File: src/rtl/pipe_pkg.sv
// Shared definitions for the pipeline sequencer: opcodes, FSM state
// encodings and windowed-register decode helpers.
package pipe_pkg;

    localparam logic [3:0] OP_LOAD   = 4'b0000;
    localparam logic [3:0] OP_STORE  = 4'b0001;
    localparam logic [3:0] OP_BRANCH = 4'b0100;

    typedef enum logic [1:0] {
        ST_BOOT     = 2'd0,
        ST_RUN      = 2'd1,
        ST_MEM_WAIT = 2'd2,
        ST_HALT     = 2'd3
    } state_t;

    // Physical register = (2*window + field) mod 8; the 3-bit sum wraps naturally.
    function automatic logic [2:0] phys_reg(input logic [1:0] window, input logic [1:0] field);
        return {window, 1'b0} + {1'b0, field};
    endfunction

    // Loads and stores are the only instructions that touch data memory.
    function automatic logic is_mem_op(input logic [3:0] op);
        return (op == OP_LOAD) || (op == OP_STORE);
    endfunction

endpackage

File: src/rtl/pipe_hazard_ctrl_if.sv
// Pipeline-state inputs and pipeline-register controls of the hazard
// sequencer. The master side drives instructions and status, the slave
// side (the sequencer) drives enables, flushes and status outputs.
interface pipe_hazard_ctrl_if;

    logic [15:0] inst1;
    logic [15:0] inst2;
    logic [15:0] inst3;
    logic [1:0]  window1;
    logic [1:0]  window2;
    logic        br_taken;
    logic        mem_busy;
    logic        perf_clr;

    logic        pc_we;
    logic        ifid_we;
    logic        ifid_flush;
    logic        idex_we;
    logic        idex_flush;
    logic        exmem_we;
    logic        memwb_flush;
    logic        halted;
    logic        mem_err;
    logic [1:0]  state;
    logic [15:0] stall_cnt;
    logic [15:0] flush_cnt;

    modport master (
        output inst1, inst2, inst3, window1, window2, br_taken, mem_busy, perf_clr,
        input  pc_we, ifid_we, ifid_flush, idex_we, idex_flush, exmem_we, memwb_flush,
               halted, mem_err, state, stall_cnt, flush_cnt
    );

    modport slave (
        input  inst1, inst2, inst3, window1, window2, br_taken, mem_busy, perf_clr,
        output pc_we, ifid_we, ifid_flush, idex_we, idex_flush, exmem_we, memwb_flush,
               halted, mem_err, state, stall_cnt, flush_cnt
    );

endinterface

File: src/rtl/pipe_hazard_ctrl_hz_detect.sv
// Load-use hazard decode: a load in EX whose destination (Rx) is a
// source of the instruction in ID. Purely combinational.
module hz_detect
    import pipe_pkg::*;
(
    input  logic [15:0] inst1,
    input  logic [1:0]  window1,
    input  logic [15:0] inst2,
    input  logic [1:0]  window2,
    output logic        ld_use
);

    logic [3:0] op1;
    logic       reads_rx;
    logic       reads_ry;
    logic       inst2_load;
    logic [2:0] rx1;
    logic [2:0] ry1;
    logic [2:0] rx2;
    logic       unused_bits;

    assign op1        = inst1[15:12];
    // ALU, store and branch read both fields; a load reads only its base Ry.
    assign reads_rx   = inst1[15] | (op1 == OP_STORE) | (op1 == OP_BRANCH);
    assign reads_ry   = reads_rx | (op1 == OP_LOAD);
    assign inst2_load = (inst2[15:12] == OP_LOAD);

    assign rx1 = phys_reg(window1, inst1[11:10]);
    assign ry1 = phys_reg(window1, inst1[9:8]);
    assign rx2 = phys_reg(window2, inst2[11:10]);

    assign ld_use = inst2_load & ((reads_rx & (rx1 == rx2)) | (reads_ry & (ry1 == rx2)));

    assign unused_bits = ^{inst1[7:0], inst2[9:0]};

endmodule

File: src/rtl/pipe_hazard_ctrl.sv
// Pipeline sequencer: load-use stalls, taken-branch flushes, data-memory
// wait freeze and memory-timeout halt for the 16-bit windowed core.
// Optional performance counters are built when PIPE_PERF_CNT_EN is defined.
module pipe_hazard_ctrl
    import pipe_pkg::*;
#(
    parameter int BOOT_CYCLES = 4,
    parameter int MEM_TIMEOUT = 8
) (
    input  logic             clk,
    input  logic             rst,
    pipe_hazard_ctrl_if.slave bus
);

    localparam logic [15:0] BOOT_LAST = 16'(BOOT_CYCLES - 1);
    localparam logic [15:0] WAIT_LAST = 16'(MEM_TIMEOUT - 1);
    localparam bit          WDOG_EN   = (MEM_TIMEOUT != 0);

    state_t      state_q, state_d;
    logic [15:0] boot_cnt;
    logic [15:0] wait_cnt;
    logic        ld_use;
    logic        inst1_taken;
    logic        inst3_mem;
    logic        r_pc_we, r_ifid_we, r_ifid_flush, r_idex_flush;
    logic        pc_we, ifid_we, ifid_flush, idex_we, idex_flush, exmem_we, memwb_flush;
    logic        halted, mem_err;
    logic        wait_clr, wait_inc, br_flush;
    logic        unused_inst3;

    hz_detect u_hz (
        .inst1   (bus.inst1),
        .window1 (bus.window1),
        .inst2   (bus.inst2),
        .window2 (bus.window2),
        .ld_use  (ld_use)
    );

    assign inst1_taken  = (bus.inst1[15:12] == OP_BRANCH) & bus.br_taken;
    assign inst3_mem    = is_mem_op(bus.inst3[15:12]);
    assign unused_inst3 = ^bus.inst3[11:0];

    // Non-freeze controls: load-use stall beats a taken branch, so a branch
    // waiting on a load is flushed only once it is re-evaluated.
    always_comb begin
        r_pc_we      = 1'b1;
        r_ifid_we    = 1'b1;
        r_ifid_flush = 1'b0;
        r_idex_flush = 1'b0;
        if (ld_use) begin
            r_pc_we      = 1'b0;
            r_ifid_we    = 1'b0;
            r_idex_flush = 1'b1;
        end else if (inst1_taken) begin
            r_ifid_flush = 1'b1;
        end
    end

    // State register.
    always_ff @(posedge clk or posedge rst) begin
        if (rst) state_q <= ST_BOOT;
        else     state_q <= state_d;
    end

    // Boot-length and memory-wait counters.
    always_ff @(posedge clk or posedge rst) begin
        if (rst) begin
            boot_cnt <= '0;
            wait_cnt <= '0;
        end else begin
            if (state_q == ST_BOOT) boot_cnt <= boot_cnt + 16'd1;
            if (wait_clr)           wait_cnt <= '0;
            else if (wait_inc)      wait_cnt <= wait_cnt + 16'd1;
        end
    end

    // Next-state and pipeline-control decode.
    always_comb begin
        state_d     = state_q;
        pc_we       = 1'b0;
        ifid_we     = 1'b0;
        ifid_flush  = 1'b0;
        idex_we     = 1'b0;
        idex_flush  = 1'b0;
        exmem_we    = 1'b0;
        memwb_flush = 1'b0;
        halted      = 1'b0;
        mem_err     = 1'b0;
        wait_clr    = 1'b0;
        wait_inc    = 1'b0;
        br_flush    = 1'b0;
        case (state_q)
            ST_BOOT: begin
                ifid_flush  = 1'b1;
                idex_flush  = 1'b1;
                memwb_flush = 1'b1;
                if (boot_cnt == BOOT_LAST) state_d = ST_RUN;
            end
            ST_RUN, ST_MEM_WAIT: begin
                // In RUN the freeze starts on a memory op; once waiting, busy alone holds it.
                if (bus.mem_busy && (inst3_mem || state_q == ST_MEM_WAIT)) begin
                    memwb_flush = 1'b1;
                    if (state_q == ST_RUN) begin
                        state_d  = ST_MEM_WAIT;
                        wait_clr = 1'b1;
                    end else begin
                        wait_inc = 1'b1;
                        if (WDOG_EN && wait_cnt == WAIT_LAST) state_d = ST_HALT;
                    end
                end else begin
                    pc_we      = r_pc_we;
                    ifid_we    = r_ifid_we;
                    ifid_flush = r_ifid_flush;
                    idex_we    = 1'b1;
                    idex_flush = r_idex_flush;
                    exmem_we   = 1'b1;
                    br_flush   = r_ifid_flush;
                    state_d    = ST_RUN;
                end
            end
            ST_HALT: begin
                halted  = 1'b1;
                mem_err = 1'b1;
            end
            default: state_d = ST_BOOT;
        endcase
    end

    assign bus.pc_we       = pc_we;
    assign bus.ifid_we     = ifid_we;
    assign bus.ifid_flush  = ifid_flush;
    assign bus.idex_we     = idex_we;
    assign bus.idex_flush  = idex_flush;
    assign bus.exmem_we    = exmem_we;
    assign bus.memwb_flush = memwb_flush;
    assign bus.halted      = halted;
    assign bus.mem_err     = mem_err;
    assign bus.state       = state_q;

`ifdef PIPE_PERF_CNT_EN
    logic [15:0] stall_q;
    logic [15:0] flush_q;
    logic        stall_evt;

    function automatic logic [15:0] sat_inc(input logic [15:0] v);
        return (v == 16'hFFFF) ? v : v + 16'd1;
    endfunction

    assign stall_evt = ((state_q == ST_RUN) || (state_q == ST_MEM_WAIT)) && !pc_we;

    // Saturating stall/flush counters; a clear overrides a same-cycle increment.
    always_ff @(posedge clk or posedge rst) begin
        if (rst) begin
            stall_q <= '0;
            flush_q <= '0;
        end else if (bus.perf_clr) begin
            stall_q <= '0;
            flush_q <= '0;
        end else begin
            if (stall_evt) stall_q <= sat_inc(stall_q);
            if (br_flush)  flush_q <= sat_inc(flush_q);
        end
    end

    assign bus.stall_cnt = stall_q;
    assign bus.flush_cnt = flush_q;
`else
    logic unused_perf;
    assign unused_perf   = bus.perf_clr ^ br_flush;
    assign bus.stall_cnt = '0;
    assign bus.flush_cnt = '0;
`endif

endmodule

File: src/flat_wrapper.sv
// flat-port wrapper written by rule: the top's interface ports become plain ports
module pipe_hazard_ctrl_flat import pipe_pkg::*;
#(
    parameter int BOOT_CYCLES = 4,
    parameter int MEM_TIMEOUT = 8
)
  (clk, rst, bus_inst1, bus_inst2, bus_inst3, bus_window1, bus_window2, bus_br_taken, bus_mem_busy, bus_perf_clr, bus_pc_we, bus_ifid_we, bus_ifid_flush, bus_idex_we, bus_idex_flush, bus_exmem_we, bus_memwb_flush, bus_halted, bus_mem_err, bus_state, bus_stall_cnt, bus_flush_cnt);
  pipe_hazard_ctrl_if bus_i ();
  input  logic clk;
  input  logic rst;
  input wire logic [$bits(bus_i.inst1)-1:0] bus_inst1;
  input wire logic [$bits(bus_i.inst2)-1:0] bus_inst2;
  input wire logic [$bits(bus_i.inst3)-1:0] bus_inst3;
  input wire logic [$bits(bus_i.window1)-1:0] bus_window1;
  input wire logic [$bits(bus_i.window2)-1:0] bus_window2;
  input wire logic [$bits(bus_i.br_taken)-1:0] bus_br_taken;
  input wire logic [$bits(bus_i.mem_busy)-1:0] bus_mem_busy;
  input wire logic [$bits(bus_i.perf_clr)-1:0] bus_perf_clr;
  output wire logic [$bits(bus_i.pc_we)-1:0] bus_pc_we;
  output wire logic [$bits(bus_i.ifid_we)-1:0] bus_ifid_we;
  output wire logic [$bits(bus_i.ifid_flush)-1:0] bus_ifid_flush;
  output wire logic [$bits(bus_i.idex_we)-1:0] bus_idex_we;
  output wire logic [$bits(bus_i.idex_flush)-1:0] bus_idex_flush;
  output wire logic [$bits(bus_i.exmem_we)-1:0] bus_exmem_we;
  output wire logic [$bits(bus_i.memwb_flush)-1:0] bus_memwb_flush;
  output wire logic [$bits(bus_i.halted)-1:0] bus_halted;
  output wire logic [$bits(bus_i.mem_err)-1:0] bus_mem_err;
  output wire logic [$bits(bus_i.state)-1:0] bus_state;
  output wire logic [$bits(bus_i.stall_cnt)-1:0] bus_stall_cnt;
  output wire logic [$bits(bus_i.flush_cnt)-1:0] bus_flush_cnt;
  assign bus_i.inst1 = bus_inst1;
  assign bus_i.inst2 = bus_inst2;
  assign bus_i.inst3 = bus_inst3;
  assign bus_i.window1 = bus_window1;
  assign bus_i.window2 = bus_window2;
  assign bus_i.br_taken = bus_br_taken;
  assign bus_i.mem_busy = bus_mem_busy;
  assign bus_i.perf_clr = bus_perf_clr;
  assign bus_pc_we = bus_i.pc_we;
  assign bus_ifid_we = bus_i.ifid_we;
  assign bus_ifid_flush = bus_i.ifid_flush;
  assign bus_idex_we = bus_i.idex_we;
  assign bus_idex_flush = bus_i.idex_flush;
  assign bus_exmem_we = bus_i.exmem_we;
  assign bus_memwb_flush = bus_i.memwb_flush;
  assign bus_halted = bus_i.halted;
  assign bus_mem_err = bus_i.mem_err;
  assign bus_state = bus_i.state;
  assign bus_stall_cnt = bus_i.stall_cnt;
  assign bus_flush_cnt = bus_i.flush_cnt;
  pipe_hazard_ctrl #(.BOOT_CYCLES(BOOT_CYCLES), .MEM_TIMEOUT(MEM_TIMEOUT)) u_core (.clk(clk), .rst(rst), .bus(bus_i));
endmodule
File: config.mk
export PLATFORM = ihp-sg13g2
export DESIGN_NAME = pipe_hazard_ctrl_flat
export DESIGN_NICKNAME = d
export VERILOG_FILES = /design/src/rtl/pipe_pkg.sv /design/src/rtl/pipe_hazard_ctrl_if.sv /design/src/rtl/pipe_hazard_ctrl_hz_detect.sv /design/src/rtl/pipe_hazard_ctrl.sv /design/src/flat_wrapper.sv
export SDC_FILE = /design/constraint.sdc
export NUM_CORES = 1
export LEC_CHECK = 0
export ABC_CLOCK_PERIOD_IN_PS = 1300
export BUFFER_PORTS_ARGS = -buffer_cell sg13g2_buf_4
export CORE_MARGIN = 22
export CORE_UTILIZATION = 41
export DETAILED_ROUTE_END_ITERATION = 12
export PLACE_DENSITY = 0.8
export SLEW_MARGIN = 10
export SYNTH_ARGS = -nofsm -noshare
export SYNTH_HDL_FRONTEND = slang
export SYNTH_HIERARCHICAL = 1
export SYNTH_SLANG_ARGS = --single-unit
File: constraint.sdc
create_clock -name clk -period 1.3 [get_ports clk]
set_input_delay 0.065 -clock clk [delete_from_list [all_inputs] [get_ports clk]]
set_output_delay 0.065 -clock clk [all_outputs]
set_load 0.02 [all_outputs]
==> results of run 1 <==
-- through the flow --
step	power (mW)	setup slack, ns	utilization	hold slack, ns	area, µm²
final	2.28	0.120	0.499	0.0237	4490
after global routing	2.37	0.0122	0.499	0.00893	4490
after CTS	2.30	0.0710	0.498	0.0126	4470
after detailed placement	1.78	0.0948	0.480	0.252	4310
after global placement	1.77	0.159	0.480	0.244	4310
after floorplan	1.72	0.0979	-	0.164	3960
-- power by group --
group	switching (mW)	internal [mW]	total (mW)
Combinational	0.129	0.101	0.230
Sequential	0.0406	1.50	1.54
Clock	0.242	0.267	0.509
-- per-layer routing --
| layer | global-route usage | up-vias | share of wire |
|---|---|---|---|
| Metal1 | - | 920 | - |
| Metal2 | 0.125 | 754 | 0.49 |
| Metal3 | 0.0895 | 45 | 0.48 |
| Metal4 | 0 | 0 | 0.032 |
| Metal5 | 0 | - | 0 |
-- cell type report --
class	instances	area, µm²
Tie cell	32	232
Multi-Input combinational cell	156	1700
Sequential cell	34	1670
Clock inverter	6	32.7
Fill cell	534	4500
Inverter	16	87.1
Clock buffer	9	131
Timing Repair Buffer	52	639
-- registers in the layout, indices dropped and copies added (netlist names) --
| name | flops |
|---|---|
| u_core/bus.state | 2 |
| u_core/boot_cnt | 16 |
| u_core/wait_cnt | 16 |
-- cell families after synthesis --
group	count (synthesis)
XOR/XNOR	32
flip-flops	34
AND/OR/NAND/NOR	102
other	1
buffers and inverters	55
AO/OA/AOI/OAI	18
multiplexers	4
-- tightest hold or removal path, cell delays in order --
cell	delay, ns
buf_4	0.06
nand2_1	0.04
o21ai_1	0.04
-- layout by cell type (no fill, tap or decap) --
cell type,n
a21oi_2,1
a21oi_1,4
nand2_1,11
inv_1,22
nor3_1,6
and2_1,7
dfrbpq_1,34
and4_1,3
or2_1,1
buf_1,16
xor2_1,9
nor4_1,10
nor2b_1,3
a221oi_1,7
tielo,32
and3_1,2
xnor2_1,23
nor4_2,1
nor3_2,1
o21ai_1,4
or4_2,1
a22oi_1,2
and2_2,1
mux2_1,4
nand4_1,12
nand2b_1,3
nand3_1,11
nor2_1,28
buf_4,45
nand3b_1,1
-- worst max path at each step --
stage / cells past startpoint / slack (ns) / endpoint
floorplan: 4 / 0.1 / u_core/wait_cnt[12]$_DFFE_PP0P_
global placement: 5 / 0.16 / u_core/wait_cnt[13]$_DFFE_PP0P_
detailed placement: 5 / 0.09 / u_core/wait_cnt[10]$_DFFE_PP0P_
CTS: 5 / 0.07 / u_core/wait_cnt[10]$_DFFE_PP0P_
global route: 5 / 0.01 / bus_memwb_flush
finish: 5 / 0.12 / bus_memwb_flush
-- timing repair --
item | CTS | global route
endpoints found under the hold margin | 0 | 0
gates resized for setup | 0 | 1
setup endpoints to repair | 0 | 3
setup buffers | 0 | 1
==> metrics.yaml, run 1 <==
critical_path:
  cp_slowest_cell: "dfrbpq_1"
  crit_top_cell: "buf_1"
  critPathMaxStageDelay_ns: 0.24
  reg2regPathDepth: 5
  regToRegSetupSlack_ns: 0.13
  crit_chain: "nand3b_1 -> buf_1 -> buf_1 -> nand3_1 -> buf_4"
  r2r-start: "u_core/bus.state[0]$_DFFE_PP0P_"
  critical_path_class: "flip-flop to output port"
  start_kind: "flip-flop"
  worst-path-buf-inv: 3
  startpoint: "u_core/bus.state[0]$_DFFE_PP0P_"
  r2r_end: "u_core/wait_cnt[13]$_DFFE_PP0P_"
  required_ns: 1.24
  crit_arrival_ns: 1.11
  crit_path_end_kind: "output port"
  path_max_fanout: 6
  critical_path.top_delay_family: "buffers and inverters"
worst_hold_path:
  hold_path_end: "u_core/bus.state[1]$_DFFE_PP0P_"
  hp-class: "input port to flip-flop"
  holdPathStages: 3
  min_from: "bus_mem_busy"
synthesis:
  syn_area_mm2: 0.00374
  muxShareOfSynthArea: 0.0194
  yosys_register_bits: 34
  synthCells: 246
  synth_xor_area_frac: 0.124
  yosysMostFrequentCell: "buf_1"
  synth_compound_area_frac: 0.0549
  yosys.area.top_type: "dfrbpq_1"
  yosys.area_share.simple: 0.254
  synth.area.top_cells: "dfrbpq_1, xnor2_1, buf_1"
  synth_top_area_share: 0.446
  synth_seq_area_share: 0.446
  synth_area_per_cell_um2: 15.2
  synth_common_cells: "buf_1, dfrbpq_1, nor2_1, xnor2_1, inv_1"
  yosysWarnings: 5
  yosysUniqueCellTypes: 28
  synth_comb_area_leader: "simple AND/OR/NAND/NOR gates"
  synth_ff_type: "dfrbpq_1"
cts:
  htreeDepth: 3
  cts_buffers: 9
  cts_hold_buf: 0
  cts.sinks: 34
  clk_path_buf_depth: 2
  cts_tree: "built"
  root_buffer: "buf_4"
  clk_latency_ns: 0.22
  path_clk_slew_ns: 0.04
placement:
  hpwl_mm: 5.97
  dpl.cell_count: 289
  port_buffers: 35
  gp_congestion: 0.597
finish:
  nNetsFinal: 358
  syn_to_final_growth_pct: 20.1
  layout-drive-gt1-share: 0.164
  stdcell_count: 305
  n_antenna_cell: 0
run:
  drv_cap: 0
floorplanning:
  die_w_um: 139
  start_util: 0.416
  fp-row-count: 25
  dieArea_mm2: 0.0194
  n_tap_cell: 0
  coreArea_mm2: 0.00898
  die_h_um: 139
  io_pins: 100
sta:
  relSlewSlack: 0.877
  fin_tns_setup_ns: 0
  hold_viol: 0
  min_period_over_period: 0.908
  finalClockSkew_ns: 0.00679
  max_freq_mhz: 847
  rsz0062_at_grt: "false"
  finalSetupViolations: 0
  worst_pin_slew_ns: 0.309
  fin_crit_ns: 1.18
  drv_fanout: 0
  slew_viol_final: 0
power_and_ir_drop:
  vdd_ir_drop_max_mv: 4.14
  pwr_density_cell_mw_per_mm2: 509
  p_leak_nw: 300
global_routing:
  grt_overflow_total: 0
  track_usage: 0.0525
  antenna_found_initial: 0
  grt_pass1_wl_mm: 11.1
  grt_pass1_vias: 1730
  grt_start_max_net_pins: 9
drt:
  routedWlPerCell_um: 23.9
  metal2Wirelength_mm: 3.55
  vias_per_cell: 5.64
  wirelength_mm: 7.29
  drt_iter0_markers: 116
  vias: 1719
  wl_metal3_mm: 3.51
  first_pass_iters: 4
  drc: 0
  dr_wl_metal4_um: 233
  ant_nets: 0
run_status:
  status: "complete, no violations"
No activity file was read; power rests on OpenSTA's default activity.
==> run 2, diff against run 1 <==
==> constraint.sdc (replaced) <==
create_clock -name clk -period 1.3 [get_ports clk]
set_input_delay 0 -clock clk [delete_from_list [all_inputs] [get_ports clk]]
set_output_delay 0 -clock clk [all_outputs]
set_load 0.02 [all_outputs]
==> run 2 against run 1 <==
Effect of this change:
- design area increased by 0.24%
- maximum frequency up 1.1%
- non-clock buffer count increased by 2
- critical path type is now flip-flop to flip-flop
==> metrics.yaml, run 2 (synthesis gave the netlist of run 1 again) <==
critical_path:
  critPathMaxStageDelay_ns: 0.22  # was 0.24 ns
  required_ns: 1.40  # was 1.24 ns
  crit_arrival_ns: 1.27  # was 1.11 ns
  reg2regPathDepth: 5  # unchanged
  setup.worst_path.end: "u_core/wait_cnt[12]$_DFFE_PP0P_"  # was bus_memwb_flush
  path_max_fanout: 6  # unchanged
  startpoint: "u_core/bus.state[0]$_DFFE_PP0P_"  # unchanged
  regToRegSetupSlack_ns: 0.13  # about the same
  cp_slowest_cell: "dfrbpq_1"  # unchanged
  crit_chain: "nand3b_1 -> nor4_2 -> buf_1 -> nand4_1 -> mux2_1"  # was nand3b_1 -> buf_1 -> buf_1 -> nand3_1 -> buf_4
  start_kind: "flip-flop"  # unchanged
  r2r-start: "u_core/bus.state[0]$_DFFE_PP0P_"  # unchanged
  critical_path_class: "flip-flop to flip-flop"  # was flip-flop to output port
  crit_path_end_kind: "flip-flop"  # was output port
  r2r_end: "u_core/wait_cnt[12]$_DFFE_PP0P_"  # was u_core/wait_cnt[13]$_DFFE_PP0P_
floorplanning:
  start_util: 0.416  # unchanged
  fp-row-count: 25  # unchanged
  coreArea_mm2: 0.00898  # unchanged
  die_h_um: 139  # unchanged
  dieArea_mm2: 0.0194  # unchanged
  n_tap_cell: 0  # unchanged
  die_w_um: 139  # unchanged
  io_pins: 100  # unchanged
global_routing:
  antenna_found_initial: 0  # unchanged
  grt_overflow_total: 0  # unchanged
  grt_pass1_vias: 1770  # was 1730
  grt_start_max_net_pins: 9  # unchanged
  grt_pass1_wl_mm: 11.0  # was 11.1 mm
  track_usage: 0.0520  # was 0.0525
finish:
  n_antenna_cell: 0  # unchanged
  final_core_util: 0.501  # was 0.499
  layout_common_cells: "buf_4, dfrbpq_1, tielo"  # unchanged
  layout-drive-gt1-share: 0.156  # was 0.164
  final_common_cell: "buf_4"  # unchanged
  syn_to_final_growth_pct: 20.3  # was 20.1%
  nNetsFinal: 360  # was 358
sta:
  fin_tns_setup_ns: 0  # unchanged
  hold_viol: 0  # unchanged
  min_period_over_period: 0.898  # was 0.908
  fin_crit_ns: 1.17  # was 1.18 ns
  drv_fanout: 0  # unchanged
  max_freq_mhz: 857  # was 847 MHz
  slew_viol_final: 0  # unchanged
  worst_slack_ns: 0.133  # was 0.120 ns
  finalSetupViolations: 0  # unchanged
  relSlewSlack: 0.874  # was 0.877
  rsz0062_at_grt: "false"  # unchanged
  finalClockSkew_ns: 0.00264  # was 0.00679 ns
  holdWs_ns: 0.0817  # was 0.0237 ns
  worst_pin_slew_ns: 0.316  # was 0.309 ns
placement:
  port_buffers: 35  # unchanged
  dp_slack_ns: 0.0894  # was 0.0948 ns
  gp_congestion: 0.597  # about the same
  hpwl_mm: 5.82  # was 5.97 mm
power_and_ir_drop:
  vdd_ir_drop_max_mv: 3.27  # was 4.14 mV
  p_leak_nw: 305  # was 300 nW
  pwr_density_cell_mw_per_mm2: 506  # was 509 mW/mm²
worst_hold_path:
  hp-class: "input port to async pin"  # was input port to flip-flop
drt:
  vias_per_cell: 5.46  # was 5.64
  vias: 1677  # was 1719
  drc: 0  # unchanged
  routedWlPerCell_um: 22.8  # was 23.9 µm
  drt_iter0_markers: 67  # was 116
  wirelength_mm: 7.01  # was 7.29 mm
  ant_nets: 0  # unchanged
  first_pass_iters: 4  # unchanged
cts:
  cts_buffers: 9  # unchanged
  htreeDepth: 3  # unchanged
  path_clk_slew_ns: 0.04  # about the same
  clk_latency_ns: 0.22  # about the same
  cts.sinks: 34  # unchanged
  clk_path_buf_depth: 2  # unchanged
  root_buffer: "buf_4"  # unchanged
  cts_tree: "built"  # unchanged
run:
  drv_cap: 0  # unchanged
run_status:
  status: "complete, no violations"  # unchanged
[run 2: area by class of cell]
class / count / area, µm²
inverters: 16 / 87.1
fillers: 501 / 4490
multi-input cells: 156 / 1690
clock buffers: 9 / 131
clock inverters: 6 / 32.7
flip-flops and latches: 34 / 1670
repair buffers: 54 / 655
tie cells: 32 / 232
[run 2: routing by layer]
metal	wire length, µm	vias up	track usage
Metal5	0	-	0
Metal3	3500	31	0.0912
Metal2	3280	724	0.120
Metal1	-	922	-
Metal4	220	0	0
[run 2: through the flow]
| step | cells | cell area [µm²] | power, mW |
|---|---|---|---|
| after floorplan | 277 | 3960 | 1.72 |
| after global placement | 289 | 4300 | 1.77 |
| after detailed placement | 289 | 4300 | 1.78 |
| after CTS | 305 | 4480 | 2.29 |
| after global routing | 307 | 4500 | 2.37 |
| final | 307 | 4500 | 2.28 |
[run 2: power by group]
group | switching [mW] | internal (mW)
registers | 0.0412 | 1.50
logic | 0.129 | 0.103
clock network | 0.234 | 0.267
total | 0.404 | 1.87
[run 2: worst min path at each step]
| stage | start | to | cells past startpoint |
|---|---|---|---|
| after floorplan | bus_mem_busy | u_core/bus.state[1]$_DFFE_PP0P_ | 2 |
| after global placement | bus_mem_busy | u_core/bus.state[1]$_DFFE_PP0P_ | 3 |
| after detailed placement | bus_mem_busy | u_core/bus.state[1]$_DFFE_PP0P_ | 3 |
| after CTS | bus_inst3[13] | u_core/bus.state[1]$_DFFE_PP0P_ | 4 |
| after global routing | rst | u_core/boot_cnt[10]$_DFFE_PP0P_ | 2 |
| final | rst | u_core/wait_cnt[1]$_DFFE_PP0P_ | 2 |
[run 2: critical path: cells and delay by family, from the launching register on]
kind                   cells  cell delay [ns]
buffers and inverters      1             0.15
and+or+nand+nor            3             0.52
muxes                      1             0.16
DFF                        1             0.22
[run 2: repair_timing]
action	CTS	global route
setup buffers	0	2
hold buffers	1	0
resized for setup	0	0
setup endpoints to repair	0	3
endpoints found under the hold margin	1	0
==> run 3, diff against run 2 <==
--- a/config.mk
+++ b/config.mk
@@ -7,10 +7,12 @@
 export LEC_CHECK = 0
 export ABC_CLOCK_PERIOD_IN_PS = 1300
 export BUFFER_PORTS_ARGS = -buffer_cell sg13g2_buf_4
+export CELL_PAD_IN_SITES_DETAIL_PLACEMENT = 0
+export CELL_PAD_IN_SITES_GLOBAL_PLACEMENT = 1
 export CORE_MARGIN = 22
-export CORE_UTILIZATION = 41
+export CORE_UTILIZATION = 37
 export DETAILED_ROUTE_END_ITERATION = 12
-export PLACE_DENSITY = 0.8
+export PLACE_DENSITY = 0.92
 export SLEW_MARGIN = 10
 export SYNTH_ARGS = -nofsm -noshare
 export SYNTH_HDL_FRONTEND = slang
==> run 3 against run 2 <==
Effect of this change:
- design area is essentially flat
- critical path depth is the same
- maximum frequency shrank 0.16%
- sequential power is essentially flat
- non-clock buffer count shrank 1
- worst hold slack gained 0.016 ns
- sequential cell count is the same
- count of clock-buffer cells in the layout is the same
- routed wire length grew 2.7%
- register-to-register slack is essentially flat
- critical path type unchanged
- highest routed layer unchanged
==> metrics.yaml, run 3 (synthesis gave the netlist of run 1 again) <==
critical_path:
  startpoint: "u_core/bus.state[0]$_DFFE_PP0P_"  # unchanged
  regToRegSetupSlack_ns: 0.13  # about the same
  start_kind: "flip-flop"  # unchanged
  crit_arrival_ns: 1.27  # about the same
  required_ns: 1.40  # about the same
  path_max_fanout: 6  # unchanged
  reg2regPathDepth: 5  # unchanged
  critical_path_class: "flip-flop to flip-flop"  # unchanged
  r2r_end: "u_core/wait_cnt[7]$_DFFE_PP0P_"  # was u_core/wait_cnt[12]$_DFFE_PP0P_
  crit_path_end_kind: "flip-flop"  # unchanged
  r2r-start: "u_core/bus.state[0]$_DFFE_PP0P_"  # unchanged
floorplanning:
  start_util: 0.379  # was 0.416
  die_h_um: 144  # was 139 µm
  io_pins: 100  # unchanged
  coreArea_mm2: 0.00986  # was 0.00898 mm²
  n_tap_cell: 0  # unchanged
  die_w_um: 144  # was 139 µm
  dieArea_mm2: 0.0209  # was 0.0194 mm²
  fp-row-count: 26  # was 25
sta:
  finalClockSkew_ns: 0.00664  # was 0.00264 ns
  relSlewSlack: 0.876  # was 0.874
  max_freq_mhz: 855  # was 857 MHz
  slew_viol_final: 0  # unchanged
  rsz0062_at_grt: "false"  # unchanged
  fin_tns_setup_ns: 0  # unchanged
  drv_fanout: 0  # unchanged
  worst_pin_slew_ns: 0.312  # was 0.316 ns
  min_period_over_period: 0.899  # was 0.898
  fin_crit_ns: 1.17  # about the same
  finalSetupViolations: 0  # unchanged
  hold_viol: 0  # unchanged
global_routing:
  grt_pass1_wl_mm: 11.4  # was 11.0 mm
  grt_pass1_vias: 1795  # was 1770
  track_usage: 0.0482  # was 0.0520
  grt_start_max_net_pins: 9  # unchanged
  grt_overflow_total: 0  # unchanged
  antenna_found_initial: 0  # unchanged
finish:
  layout_common_cells: "buf_4, dfrbpq_1, tielo"  # unchanged
  n_antenna_cell: 0  # unchanged
  fin_area_mm2: 0.00450  # about the same
  layout-drive-gt1-share: 0.170  # was 0.156
  final_common_cell: "buf_4"  # unchanged
  nNetsFinal: 359  # was 360
  final_core_util: 0.456  # was 0.501
  syn_to_final_growth_pct: 20.4  # was 20.3%
power_and_ir_drop:
  pwr_density_cell_mw_per_mm2: 509  # was 506 mW/mm²
  finalPower_mw: 2.29  # was 2.28 mW
  p_leak_nw: 356  # was 305 nW
  vdd_ir_drop_max_mv: 3.59  # was 3.27 mV
cts:
  path_clk_slew_ns: 0.04  # about the same
  htreeDepth: 3  # unchanged
  cts_tree: "built"  # unchanged
  clk_path_buf_depth: 2  # unchanged
  clk_latency_ns: 0.22  # about the same
  cts_buffers: 9  # unchanged
  root_buffer: "buf_4"  # unchanged
  cts.sinks: 34  # unchanged
run:
  drv_cap: 0  # unchanged
drt:
  metal2Wirelength_mm: 3.62  # was 3.28 mm
  vias: 1662  # was 1677
  drc: 0  # unchanged
  routedWlPerCell_um: 23.5  # was 22.8 µm
  dr_wl_metal4_um: 81  # was 220 µm
  first_pass_iters: 4  # unchanged
  vias_per_cell: 5.43  # was 5.46
  drt_iter0_markers: 46  # was 67
  ant_nets: 0  # unchanged
  wl_metal3_mm: 3.49  # was 3.50 mm
  wirelength_mm: 7.20  # was 7.01 mm
placement:
  dpl_cell_area_mm2: 0.00430  # about the same
  hpwl_mm: 5.82  # about the same
  port_buffers: 35  # unchanged
  gp_congestion: 0.565  # was 0.597
worst_hold_path:
  min_from: "bus_inst3[13]"
  holdPathStages: 4
  hold_path_end: "u_core/bus.state[1]$_DFFE_PP0P_"
  hp-class: "input port to flip-flop"  # was input port to async pin
run_status:
  status: "complete, no violations"  # unchanged
-- run 3: cell types whose count changed in the layout (fill, tap and decap cells not counted) --
cell,change
buf_2,+3
nor2b_2,+1
nor2b_1,-1
buf_1,-4
-- run 3: critical path, stage by stage (launching register included) --
cell	delay, ns
dfrbpq_1	0.23
nand3b_1	0.20
buf_1	0.13
nor4_1	0.23
nand2_1	0.11
mux2_1	0.14
-- run 3: stage by stage --
| stage | hold slack (ns) | std cells | setup WS (ns) |
|---|---|---|---|
| floorplan | 0.0994 | 277 | 0.0979 |
| global placement | 0.189 | 288 | 0.110 |
| detailed placement | 0.186 | 288 | 0.0678 |
| CTS | 0.0990 | 305 | 0.0533 |
| global route | 0.0818 | 306 | 0.0118 |
| finish | 0.0975 | 306 | 0.131 |
-- run 3: worst max path at each step --
stage / cells past startpoint / to
5_1_grt: 6 / bus_pc_we
3_5_place_dp: 5 / u_core/wait_cnt[10]$_DFFE_PP0P_
3_3_place_gp: 5 / u_core/wait_cnt[10]$_DFFE_PP0P_
6_report: 5 / u_core/wait_cnt[7]$_DFFE_PP0P_
4_1_cts: 5 / u_core/wait_cnt[10]$_DFFE_PP0P_
2_1_floorplan: 4 / u_core/wait_cnt[12]$_DFFE_PP0P_
-- run 3: repair_timing --
item / CTS / global route
hold buffers: 1 / 0
resized for setup: 0 / 1
setup buffers: 1 / 1
setup endpoints to repair: 1 / 4
endpoints found under the hold margin: 1 / 0
pin swaps: 1 / 1
-- run 3: area by class of cell --
| type | instances | area [µm²] |
|---|---|---|
| inverters | 16 | 87.1 |
| multi-input cells | 156 | 1700 |
| clock buffers | 9 | 131 |
| clock inverters | 6 | 32.7 |
| repair buffers | 53 | 653 |
| flip-flops and latches | 34 | 1670 |
| fillers | 597 | 5360 |
| tie cells | 32 | 232 |
-- run 3: power by group --
| part | internal [mW] | total, mW | switching (mW) |
|---|---|---|---|
| registers | 1.50 | 1.54 | 0.0419 |
| clock network | 0.267 | 0.518 | 0.251 |
| logic | 0.103 | 0.229 | 0.126 |
-- run 3: routing by layer --
layer / GRT usage / part of all wire
Metal5: 0 / 0
Metal4: 0 / 0.011
Metal3: 0.0808 / 0.49
Metal2: 0.116 / 0.50
